`config.mk`:
```
export PLATFORM = asap7
export DESIGN_NAME = rll_key_loader
export DESIGN_NICKNAME = d
export VERILOG_FILES = /design/src/rtl/rll_key_pkg.sv /design/src/rtl/rll_key_loader.sv
export SDC_FILE = /design/constraint.sdc
export NUM_CORES = 1
export LEC_CHECK = 0
export BUFFER_PORTS_ARGS = -buffer_cell BUFx2_ASAP7_75t_R
export CELL_PAD_IN_SITES_DETAIL_PLACEMENT = 1
export CELL_PAD_IN_SITES_GLOBAL_PLACEMENT = 2
export CORE_MARGIN = 1
export CORE_UTILIZATION = 40
export CORNER = WC
export CTS_BUF_LIST = BUFx16f_ASAP7_75t_R
export CTS_CLUSTER_DIAMETER = 10
export DETAILED_ROUTE_END_ITERATION = 8
export GPL_ROUTABILITY_DRIVEN = 0
export GPL_TIMING_DRIVEN = 0
export PLACE_DENSITY = 0.87
export SETUP_SLACK_MARGIN = 20.0
export SLEW_MARGIN = 30
export SYNTH_ARGS = -nofsm -noshare
export SYNTH_HDL_FRONTEND = slang
export SYNTH_SLANG_ARGS = --single-unit
```
`constraint.sdc`:
```
# times in ps, capacitances in fF
create_clock -name clk -period 440 [get_ports clk]
set_input_delay 88 -clock clk [delete_from_list [all_inputs] [get_ports clk]]
set_output_delay 88 -clock clk [all_outputs]
set_load 10 [all_outputs]
```
`src/rtl/rll_key_pkg.sv`:
```
// Shared types and helpers for the RLL32 key loader: FSM states, byte width
// and the running XOR checksum step.
package rll_key_pkg;

    typedef enum logic [2:0] {
        IDLE = 3'd0,
        LOAD = 3'd1,
        CHK  = 3'd2,
        DONE = 3'd3,
        ERR  = 3'd4
    } state_e;

    localparam int BYTE_W = 8;

    function automatic logic [BYTE_W-1:0] xsum_next(
        input logic [BYTE_W-1:0] xsum,
        input logic [BYTE_W-1:0] b
    );
        return xsum ^ b;
    endfunction

endpackage

```
`src/rtl/rll_key_loader.sv`:
```
// Receives a key as an LSB-first byte stream, verifies a trailing XOR checksum and
// only then drives the key bus of the locked netlist; otherwise the bus shows DECOY.
module rll_key_loader
    import rll_key_pkg::*;
#(
    parameter int               KEY_W = 32,
    parameter logic [KEY_W-1:0] DECOY = '0
) (
    input  logic              clk,
    input  logic              rst,
    input  logic              start,
    input  logic              s_valid,
    input  logic [7:0]        s_data,
    output logic              s_ready,
    output logic [KEY_W-1:0]  key_out,
    output logic              key_valid,
    output logic              busy,
    output logic              err
);

    localparam int NB = KEY_W / BYTE_W;
    localparam int CW = $clog2(NB) + 1;

    if (KEY_W % BYTE_W != 0 || KEY_W <= 0) begin : g_bad_key_w
        $error("rll_key_loader: KEY_W must be a positive multiple of 8");
    end

    state_e            state_q, state_d;
    logic [KEY_W-1:0]  shreg_q;
    logic [BYTE_W-1:0] xsum_q;
    logic [CW-1:0]     cnt_q;
    logic [KEY_W-1:0]  key_q;
    logic              key_valid_q;
    logic              err_q;
    logic              beat;
    logic              last_beat;
    logic              sum_ok;

    // Handshake: a byte transfers on a rising edge where s_valid && s_ready.
    // s_ready is a pure decode of the registered state, so it never depends on s_valid.
    assign s_ready   = (state_q == LOAD) || (state_q == CHK);
    assign busy      = s_ready;
    assign beat      = s_valid && s_ready;
    assign last_beat = (cnt_q == CW'(NB - 1));
    assign sum_ok    = (s_data == xsum_q);

    assign key_out   = key_q;
    assign key_valid = key_valid_q;
    assign err       = err_q;

    always_ff @(posedge clk) begin
        if (rst) begin
            state_q <= IDLE;
        end else begin
            state_q <= state_d;
        end
    end

    always_comb begin
        state_d = state_q;
        if (start) begin
            state_d = LOAD;
        end else begin
            case (state_q)
                LOAD:    if (beat && last_beat) state_d = CHK;
                CHK:     if (beat) state_d = sum_ok ? DONE : ERR;
                default: state_d = state_q;
            endcase
        end
    end

    // start takes priority over any beat on the same edge, so that byte is dropped.
    always_ff @(posedge clk) begin
        if (rst) begin
            shreg_q     <= '0;
            xsum_q      <= '0;
            cnt_q       <= '0;
            key_q       <= DECOY;
            key_valid_q <= 1'b0;
            err_q       <= 1'b0;
        end else if (start) begin
            shreg_q     <= '0;
            xsum_q      <= '0;
            cnt_q       <= '0;
            key_q       <= DECOY;
            key_valid_q <= 1'b0;
            err_q       <= 1'b0;
        end else if (beat && state_q == LOAD) begin
            for (int i = 0; i < NB; i++) begin
                if (cnt_q == CW'(i)) shreg_q[i*BYTE_W +: BYTE_W] <= s_data;
            end
            xsum_q <= xsum_next(xsum_q, s_data);
            cnt_q  <= cnt_q + CW'(1);
        end else if (beat && state_q == CHK) begin
            if (sum_ok) begin
                key_q       <= shreg_q;
                key_valid_q <= 1'b1;
            end else begin
                err_q <= 1'b1;
            end
        end
    end

endmodule

```
==> results.md, run 1 <==
* Maximum clock insertion buffer count at 2
* Minimum clock period at 411 ps
* Post-Syn Area at 56.1 µm²
* CTS buffer count at 9
* Synthesized flop and latch total at 80
* Routed WL per cell at 1.94 µm
* Detailed Route Iter0 Violations at 74
* Syn nets at 410
* Leading area contributor after synthesis: DFFHQNx1
* Count leader, synth: DFFHQNx1
* Initial core utilization at 41.0%
* Largest net degree at the start of global routing at 13
* M4 WL at 65 µm
* Leakage at between 900 and 1000 nW
* Post-synthesis sequential area ratio at approximately two fifths
* YS warnings at 1
* Fmax at 2430 MHz
* Syn_area_per_cell at 0.141 µm²
* Ys async rst share at 0%
* Clock network fraction of total power at a little under half
* CTS Sinks at 80
* Die Area at 192 µm²
* Placed cells at approximately 530
* Synth-to-Final Area Change at 17.3%
* Fin area at 65.8 µm²
* Final setup violating endpoints at 0
* M3 wire length at 506 µm
* Crit path kind: flip-flop to primary output
* Slew @ Worst Pin at 111 ps
* RSZ-0062 raised after global routing: false
* Primary FF master, synth: DFFHQNx1
* Final hold viol count at 0
* Design Power at 0.000380 W
* Power Density at 5770 nW/µm²
* TritonCTS clock tree: done
* Count of cell types in the netlist at 29
* Post-DP Area at 62.1 µm²
* Clock Root Buffer: BUFx16f
* Logic pwr share at 6.6%
* Layout Cells excl Fill at 549
* P_sw at 0.0000831 W
* Grt total ovfl at 0
* Multi-input logic area at 23.9 µm²
* Total GRT Usage at 7.18%
* DIE HEIGHT at 13.8 µm
* Flop-to-flop setup slack at 33 ps
* Share of layout cells above drive strength 1 at 41.7%
* Final Cycle Share at 93.4%
* Clock-pin transition on the worst setup and hold timing paths at between 15 and 20 ps
* DR vias at 3503
* Max Clock Skew at 5.78 ps
* WL M2 at ~460 µm
* Post-synth top cells: DFFHQNx1, INVx1, AND4x1
* Worst slew margin at around 65%
* Peak supply drop at about 2700 µV
* Ranking of synthesized cells by area: DFFHQNx1, AOI211x1, AND4x1
* Post-route ant nets at 0
* Fill cells at 880
* Post-CTS Hold Fix Bufs at 0
* First-pass GRT wire length at 1.73 mm
* Syn Inst Count at roughly 400
* Crit-path max FO at 2
* Share of the synthesized area in the top cell type at a little over 40%
* Aggregate routed wire length at 1.06 mm
* Number of I/O pins at 48
* HP Class: input pin to flip-flop
* Nets at 471
* Ant. Diodes at 0
* Setup crit start kind: flip-flop
* Critical Path RT at 352 ps
* Int Pwr at about 0.00030 W
* CP Capture Type: primary output
* Vias in the first global route at 3596
* Slew Limit Fails at 0
* Worst-skew pair later-pin latency at 67 ps
* Vias per cell at ~6.4
* Outcome: completed
* Num rows at 43
* Setup TNS at 0 ps
* Core footprint at 137 µm²
* PortBufs at between 40 and 50
* MaxCap Viol Count at 0
* Post-DP HPWL at roughly 770 µm
* Crit path arrival time at 323 ps
* H-tree Lvls at 3
* Reg area at 23.3 µm²
* Sequential power share at between 40% and 50%
* First drt pass iteration count at 3
* Switching Share at 21.9%
* DRC violations left at 0
* Die width at about 14 µm
worst paths after layout:
kind / cells after the start / from / end
worst min-delay path: 2 / start / state_q[0]
worst min register to register: 1 / err / err
worst max-delay path: 5 / state_q[1] / s_ready
worst max register to register: 8 / state_q[1] / shreg_q[13]
logic make-up after synthesis:
kind of cell           Yosys count  share of synthesized area [%]
buffers and inverters          122                           16.0
flip-flops                      80                           41.6
AND/OR/NAND/NOR                 89                           16.1
AO/OA/AOI/OAI                   90                           21.3
XOR/XNOR                        17                           5.07
layout by cell type, fill, tap and decap left out, drive strengths merged, types with 4 or more instances in the layout:
| master | n |
|---|---|
| BUF | 124 |
| DFFHQN | 80 |
| INV | 63 |
| AND4 | 43 |
| AOI211 | 32 |
| OA211 | 32 |
| NAND2 | 20 |
| AO21 | 17 |
| AND2 | 12 |
| XOR2 | 9 |
| XNOR2 | 8 |
| AND3 | 4 |
metal layers:
| layer | GRT usage (%) | vias to the layer above | part of all wire [%] |
|---|---|---|---|
| M6 | 0 | 0 | 0 |
| M4 | 2.39 | 33 | 6.1 |
| M3 | 14.0 | 137 | 48 |
| M2 | 16.0 | 1892 | 43 |
| M7 | 0 | - | 0 |
| M1 | - | 1441 | - |
| M5 | 2.73 | 0 | 3.0 |
timing repair:
item | CTS | global route
setup endpoints to repair | 2 | 2
pin swaps | 0 | 1
setup buffers | 3 | 0
gates resized for setup | 5 | 3
layout make-up:
class / count / area share, %
buffer: 65 / 10.1
clock buffer: 9 / 4.39
timing repair buffer: 50 / 5.69
inverter: 57 / 3.79
clock inverter: 6 / 0.532
tap: 86 / 3.81
sequential: 80 / 35.5
multi-input combinational: 196 / 36.3
flip-flops by register name, indices dropped and copies added (netlist names):
signal,flops
cnt_q,3
state_q,3
shreg_q,32
key_out,32
key_valid,1
xsum_q,8
err,1
through the flow:
step	setup slack [ps]	hold slack [ps]	util (%)
after floorplan	28.5	76.8	-
after global placement	29.9	79.4	45.4
after detailed placement	30.5	81.4	45.4
after CTS	23.7	67.5	48.0
after global routing	20.9	67.6	48.1
final	28.9	68.3	48.1
power by group through the flow:
| stage | Combinational (W) | Sequential [W] | Clock [W] |
|---|---|---|---|
| floorplan | 0.0000182 | 0.000178 | 0 |
| global placement | 0.0000240 | 0.000178 | 0 |
| detailed placement | 0.0000242 | 0.000178 | 0 |
| CTS | 0.0000250 | 0.000174 | 0.000182 |
| global route | 0.0000264 | 0.000174 | 0.000188 |
| finish | 0.0000252 | 0.000174 | 0.000181 |
worst max-delay path, cell delays in order, from the launching register on:
cell and delay [ps]:
DFFHQNx1 87, BUFx6f 37, XOR2x2 48, AND2x4 29
BUFx6f 23, BUFx6f 31
(Power assumes the default switching activity.)
==> inputs of run 2 (changes only) <==
Settings changed: ABC_CLOCK_PERIOD_IN_PS set to 340, CORE_UTILIZATION 40 to 36, CTS_CLUSTER_DIAMETER 10 to not set, PLACE_DENSITY 0.87 to 0.83.
Clock period 440 ps to 340 ps, I/O delays scaled along.
==> results.md, run 2 (synthesis results as in run 1) <==
* Outcome: finished, violations left
* Failing checks: setup timing
* Peak supply drop at 2460 µV
* Ant. Diodes at 0
* DIE HEIGHT at 14.5 µm
* Hold depth at 2
* Core footprint at 151 µm²
* Post-route ant nets at 0
* Number of I/O pins at 48
* Post-CTS Hold Fix Bufs at 0
* Initial core utilization at between 30 and 40%
* Vias per cell at roughly 6.3
* Total GRT Usage at 7.34%
* Crit-path max FO at 6
* H-tree Lvls at 3
* CTS Sinks at 80
* Post-DP HPWL at 779 µm
* Worst-skew pair later-pin latency at ~66 ps
* TritonCTS clock tree: done
* Pre-CTS WS at -57.8 ps
* M3 wire length at 607 µm
* HP Class: input pin to flip-flop
* WL M2 at 506 µm
* DRC violations left at 0
* Layout Cells excl Fill at 594
* Synth-to-Final Area Change at 31.3%
* Leakage at 1200 nW
* Clock Root Buffer: BUFx16f
* PortBufs at 47
* Max Clock Skew at 5.37 ps
* Fin util at 48.8%
* Clock-pin transition on the worst setup and hold timing paths at 16 ps
* Fill cells at 931
* R2R cell count at 8
* Largest net degree at the start of global routing at 13
* CTS buffer count at 9
* Final worst slack at -45.9 ps
* Crit path arrival time at 318 ps
* Routed WL per cell at 2.05 µm
* Detailed Route Iter0 Violations at 56
* Slew Limit Fails at 0
* Fmax at 2590 MHz
* Slew @ Worst Pin at 103 ps
* Power Density at 7020 nW/µm²
* Vias in the first global route at 3852
* Final Cycle Share at 114%
* Share of layout cells above drive strength 1 at 48.8%
* First drt pass iteration count at 3
* Most frequent cells in the layout: BUFx2, DFFHQNx1, INVx1
* Nets at between 500 and 600
* Num rows at 45
* Most common cell after layout, fill and taps aside: BUFx2
* Placed cells at 535
* MaxCap Viol Count at 0
* Die width at 14.5 µm
* Minimum clock period at about 390 ps
* Maximum clock insertion buffer count at 2
* Setup crit start kind: flip-flop
* Setup TNS at -1756 ps
* First-pass GRT wire length at 1.92 mm
* Critical Path RT at 272 ps
* Aggregate routed wire length at 1.22 mm
* Worst slew margin at between 60% and 70%
* Flop-to-flop setup slack at -41 ps
* DR vias at 3761
* RSZ-0062 raised after global routing: true
* Die Area at between 200 and 250 µm²
* CP Capture Type: primary output
* Design Power at around 0.00052 W
* Crit path kind: flip-flop to primary output
* M4 WL at between 70 and 80 µm
* Final hold viol count at 0
* Grt total ovfl at 0
* Final setup violating endpoints at 79
-- run 2: cell types whose count changed in the layout (fill, tap and decap cells not counted), moves of 2 or more --
cell	change
BUFx6f	+29
BUFx2	+10
BUFx3	-10
NAND2x1	-10
NAND2x2	+10
BUFx12f	+8
BUFx4f	+3
INVx2	-2
-- run 2: repair_timing --
item                                    CTS  global route
pin swaps                                30            25
setup buffers                            39            11
endpoints found under the setup margin   80            82
gates cloned                             10             1
resized for setup                        77            25
-- run 2: stage by stage --
| stage | instance area (µm²) | hold WS, ps |
|---|---|---|
| 2_1_floorplan | 56.5 | 76.8 |
| 3_3_place_gp | 62.5 | 80.1 |
| 3_5_place_dp | 62.5 | 80.5 |
| 4_1_cts | 72.0 | 47.9 |
| 5_1_grt | 73.7 | 47.6 |
| 6_report | 73.7 | 48.8 |
-- run 2: layer usage --
metal | vias to the layer above | global-route usage [%] | part of all wire [%]
M7 | - | 0 | 0
M3 | 119 | 14.9 | 50
M6 | 0 | 0 | 0
M1 | 1524 | - | -
M2 | 2083 | 16.2 | 42
M4 | 35 | 2.32 | 6.0
M5 | 0 | 2.18 | 2.4
-- run 2: worst paths after layout --
check | from | end
max | state_q[0] | s_ready
min reg2reg | err | err
max reg2reg | state_q[1] | shreg_q[10]
min | start | state_q[0]
-- run 2: where the power goes --
group	internal (W)	total [W]	leakage [nW]	switching [W]
clock network	0.000160	0.000251	74.3	0.0000904
registers	0.000224	0.000225	202	0.00000146
logic	0.0000204	0.0000414	925	0.0000201
total	0.000404	0.000517	1200	0.000112
-- run 2: layout make-up --
class	count	area, µm²	share of cell area [%]
tap	90	2.62	3.56
clock inverter	6	0.321	0.435
clock buffer	10	3.21	4.35
timing repair buffer	106	10.9	14.8
multi-input combinational	196	24.7	33.6
inverter	57	2.52	3.42
buffer	49	6.04	8.19
sequential	80	23.3	31.7
-- run 2: critical path, stage by stage (launching register included) --
cell and delay [ps]:
DFFHQNx1 105, XOR2x2 66, AND2x4 29, BUFx6f 23
BUFx12f 26
==> inputs of run 3 (changes only) <==
Settings changed: REMOVE_ABC_BUFFERS set to 1.
==> results.md, run 3 (synthesis results as in run 1) <==
* Layout Cells excl Fill at 554
* Die width at 14.5 µm
* Slew Limit Fails at 0
* PortBufs at 47
* Nets at 471
* Setup crit start kind: flip-flop
* Post-CTS Hold Fix Bufs at 0
* Final Cycle Share at 108%
* M4 WL at 83 µm
* Initial core utilization at 37.2%
* First-pass GRT wire length at 1.80 mm
* Synth-to-Final Area Change at 23.1%
* Clock-pin transition on the worst setup and hold timing paths at 17 ps
* Core footprint at 151 µm²
* Critical Path RT at ~380 ps
* Number of I/O pins at 48
* Most frequent cells in the layout: DFFHQNx1, BUFx2, INVx1
* Post-route ant nets at 0
* Final setup violating endpoints at 75
* Flop-to-flop setup slack at -27 ps
* Final hold viol count at 0
* Detailed Route Iter0 Violations at 75
* Die Area at 210 µm²
* Hold depth at 2
* Worst-skew pair later-pin latency at 67 ps
* Grt total ovfl at 0
* HP Class: input pin to flip-flop
* CP Capture Type: flip-flop
* Placed cells at 488
* Leakage at 1010 nW
* R2r endpoint: key_out[24]
* Minimum clock period at 367 ps
* Peak supply drop at between 2000 and 3000 µV
* CTS buffer count at 9
* M3 wire length at approximately 600 µm
* Vias in the first global route at 3582
* R2R cell count at 7
* Maximum clock insertion buffer count at 2
* DRC violations left at 0
* Final worst slack at -27.1 ps
* Fin area at 69.1 µm²
* RSZ-0062 raised after global routing: true
* Fmax at 2720 MHz
* Hold Crit Endpoint: state_q[0]
* Routed WL per cell at 2.14 µm
* Most common cell after layout, fill and taps aside: DFFHQNx1
* Failing checks: setup timing
* Max layer used: M5
* HP Start: start
* Clock Root Buffer: BUFx16f
* Vias per cell at between 6 and 7
* H-tree Lvls at 3
* FF-to-FF Start: xsum_q[5]
* Share of layout cells above drive strength 1 at 47.8%
* Post-DP Area at a little under 60 µm²
* MaxCap Viol Count at 0
* Power Density at 7720 nW/µm²
* Crit path arrival time at 407 ps
* Worst slew margin at 73.7%
* CTS Sinks at 80
* Worst hold slack at 48.1 ps
* Post-DP HPWL at 710 µm
* Max Clock Skew at approximately 5.6 ps
* WL M2 at 459 µm
* Crit path kind: flip-flop to flip-flop
* Slew @ Worst Pin at 84.0 ps
* First drt pass iteration count at 2
* Aggregate routed wire length at about 1.2 mm
* Crit-path max FO at 7
* Outcome: finished, violations left
* Total GRT Usage at between 6 and 7%
* Ant. Diodes at 0
* DIE HEIGHT at roughly 14 µm
* Num rows at 45
* DR vias at 3691
* Largest net degree at the start of global routing at 18
* TritonCTS clock tree: done
run 3: changes by cell type in the layout (fill, tap and decap cells not counted), sizes merged:
cell   change
AND5       +1
NAND2      +1
INV        -1
BUF       -42
AND3       +1
run 3: what timing repair did:
item,CTS,global route
setup buffers,33,11
cloned,5,3
setup endpoints to repair,82,82
pin swaps,17,37
gates resized for setup,48,34
run 3: worst max-delay path by stage:
stage / startpoint / endpoint / slack, ps / cells after the start
floorplan: xsum_q[1] / key_out[0] / -168 / 4
global placement: s_data[1] / key_out[9] / -276 / 5
detailed placement: s_data[0] / key_out[8] / -140 / 8
CTS: state_q[0] / shreg_q[4] / -26 / 5
global route: xsum_q[5] / key_out[24] / -38 / 7
finish: xsum_q[5] / key_out[24] / -27 / 7
run 3: stage by stage:
| step | utilization [%] | setup TNS, ps | power [W] | setup WS (ps) |
|---|---|---|---|---|
| 2_1_floorplan | - | -8051 | 0.000248 | -168 |
| 3_3_place_gp | 36.9 | -13720 | 0.000255 | -276 |
| 3_5_place_dp | 38.3 | -8414 | 0.000259 | -140 |
| 4_1_cts | 44.2 | -1280 | 0.000530 | -25.7 |
| 5_1_grt | 45.8 | -2130 | 0.000543 | -37.8 |
| 6_report | 45.8 | -1393 | 0.000533 | -27.1 |
run 3: critical path: stages, from the launching register on:
cell      delay (ps)
DFFHQNx1          88
XOR2x1            39
AND4x2            59
BUFx6f            30
BUFx12f           25
NAND3x2           29
BUFx6f            41
AOI211x1          26
run 3: layer usage:
metal	vias to the layer above	track usage, %
M3	164	13.5
M2	2033	14.9
M6	0	0
M1	1453	-
M5	0	2.14
M7	-	0
M4	41	2.17
run 3: cell type report:
type	count	area, µm²
well taps	90	2.62
repair buffers	112	11.0
flip-flops and latches	80	23.4
fillers	875	81.8
inverters	57	2.55
clock inverters	5	0.306
clock buffers	11	3.53
multi-input cells	199	25.7
run 3: power by group:
| part | internal (W) | switching [W] |
|---|---|---|
| registers | 0.000223 | 0.00000152 |
| logic | 0.0000183 | 0.0000198 |
| clock network | 0.000176 | 0.0000926 |
| total | 0.000418 | 0.000114 |
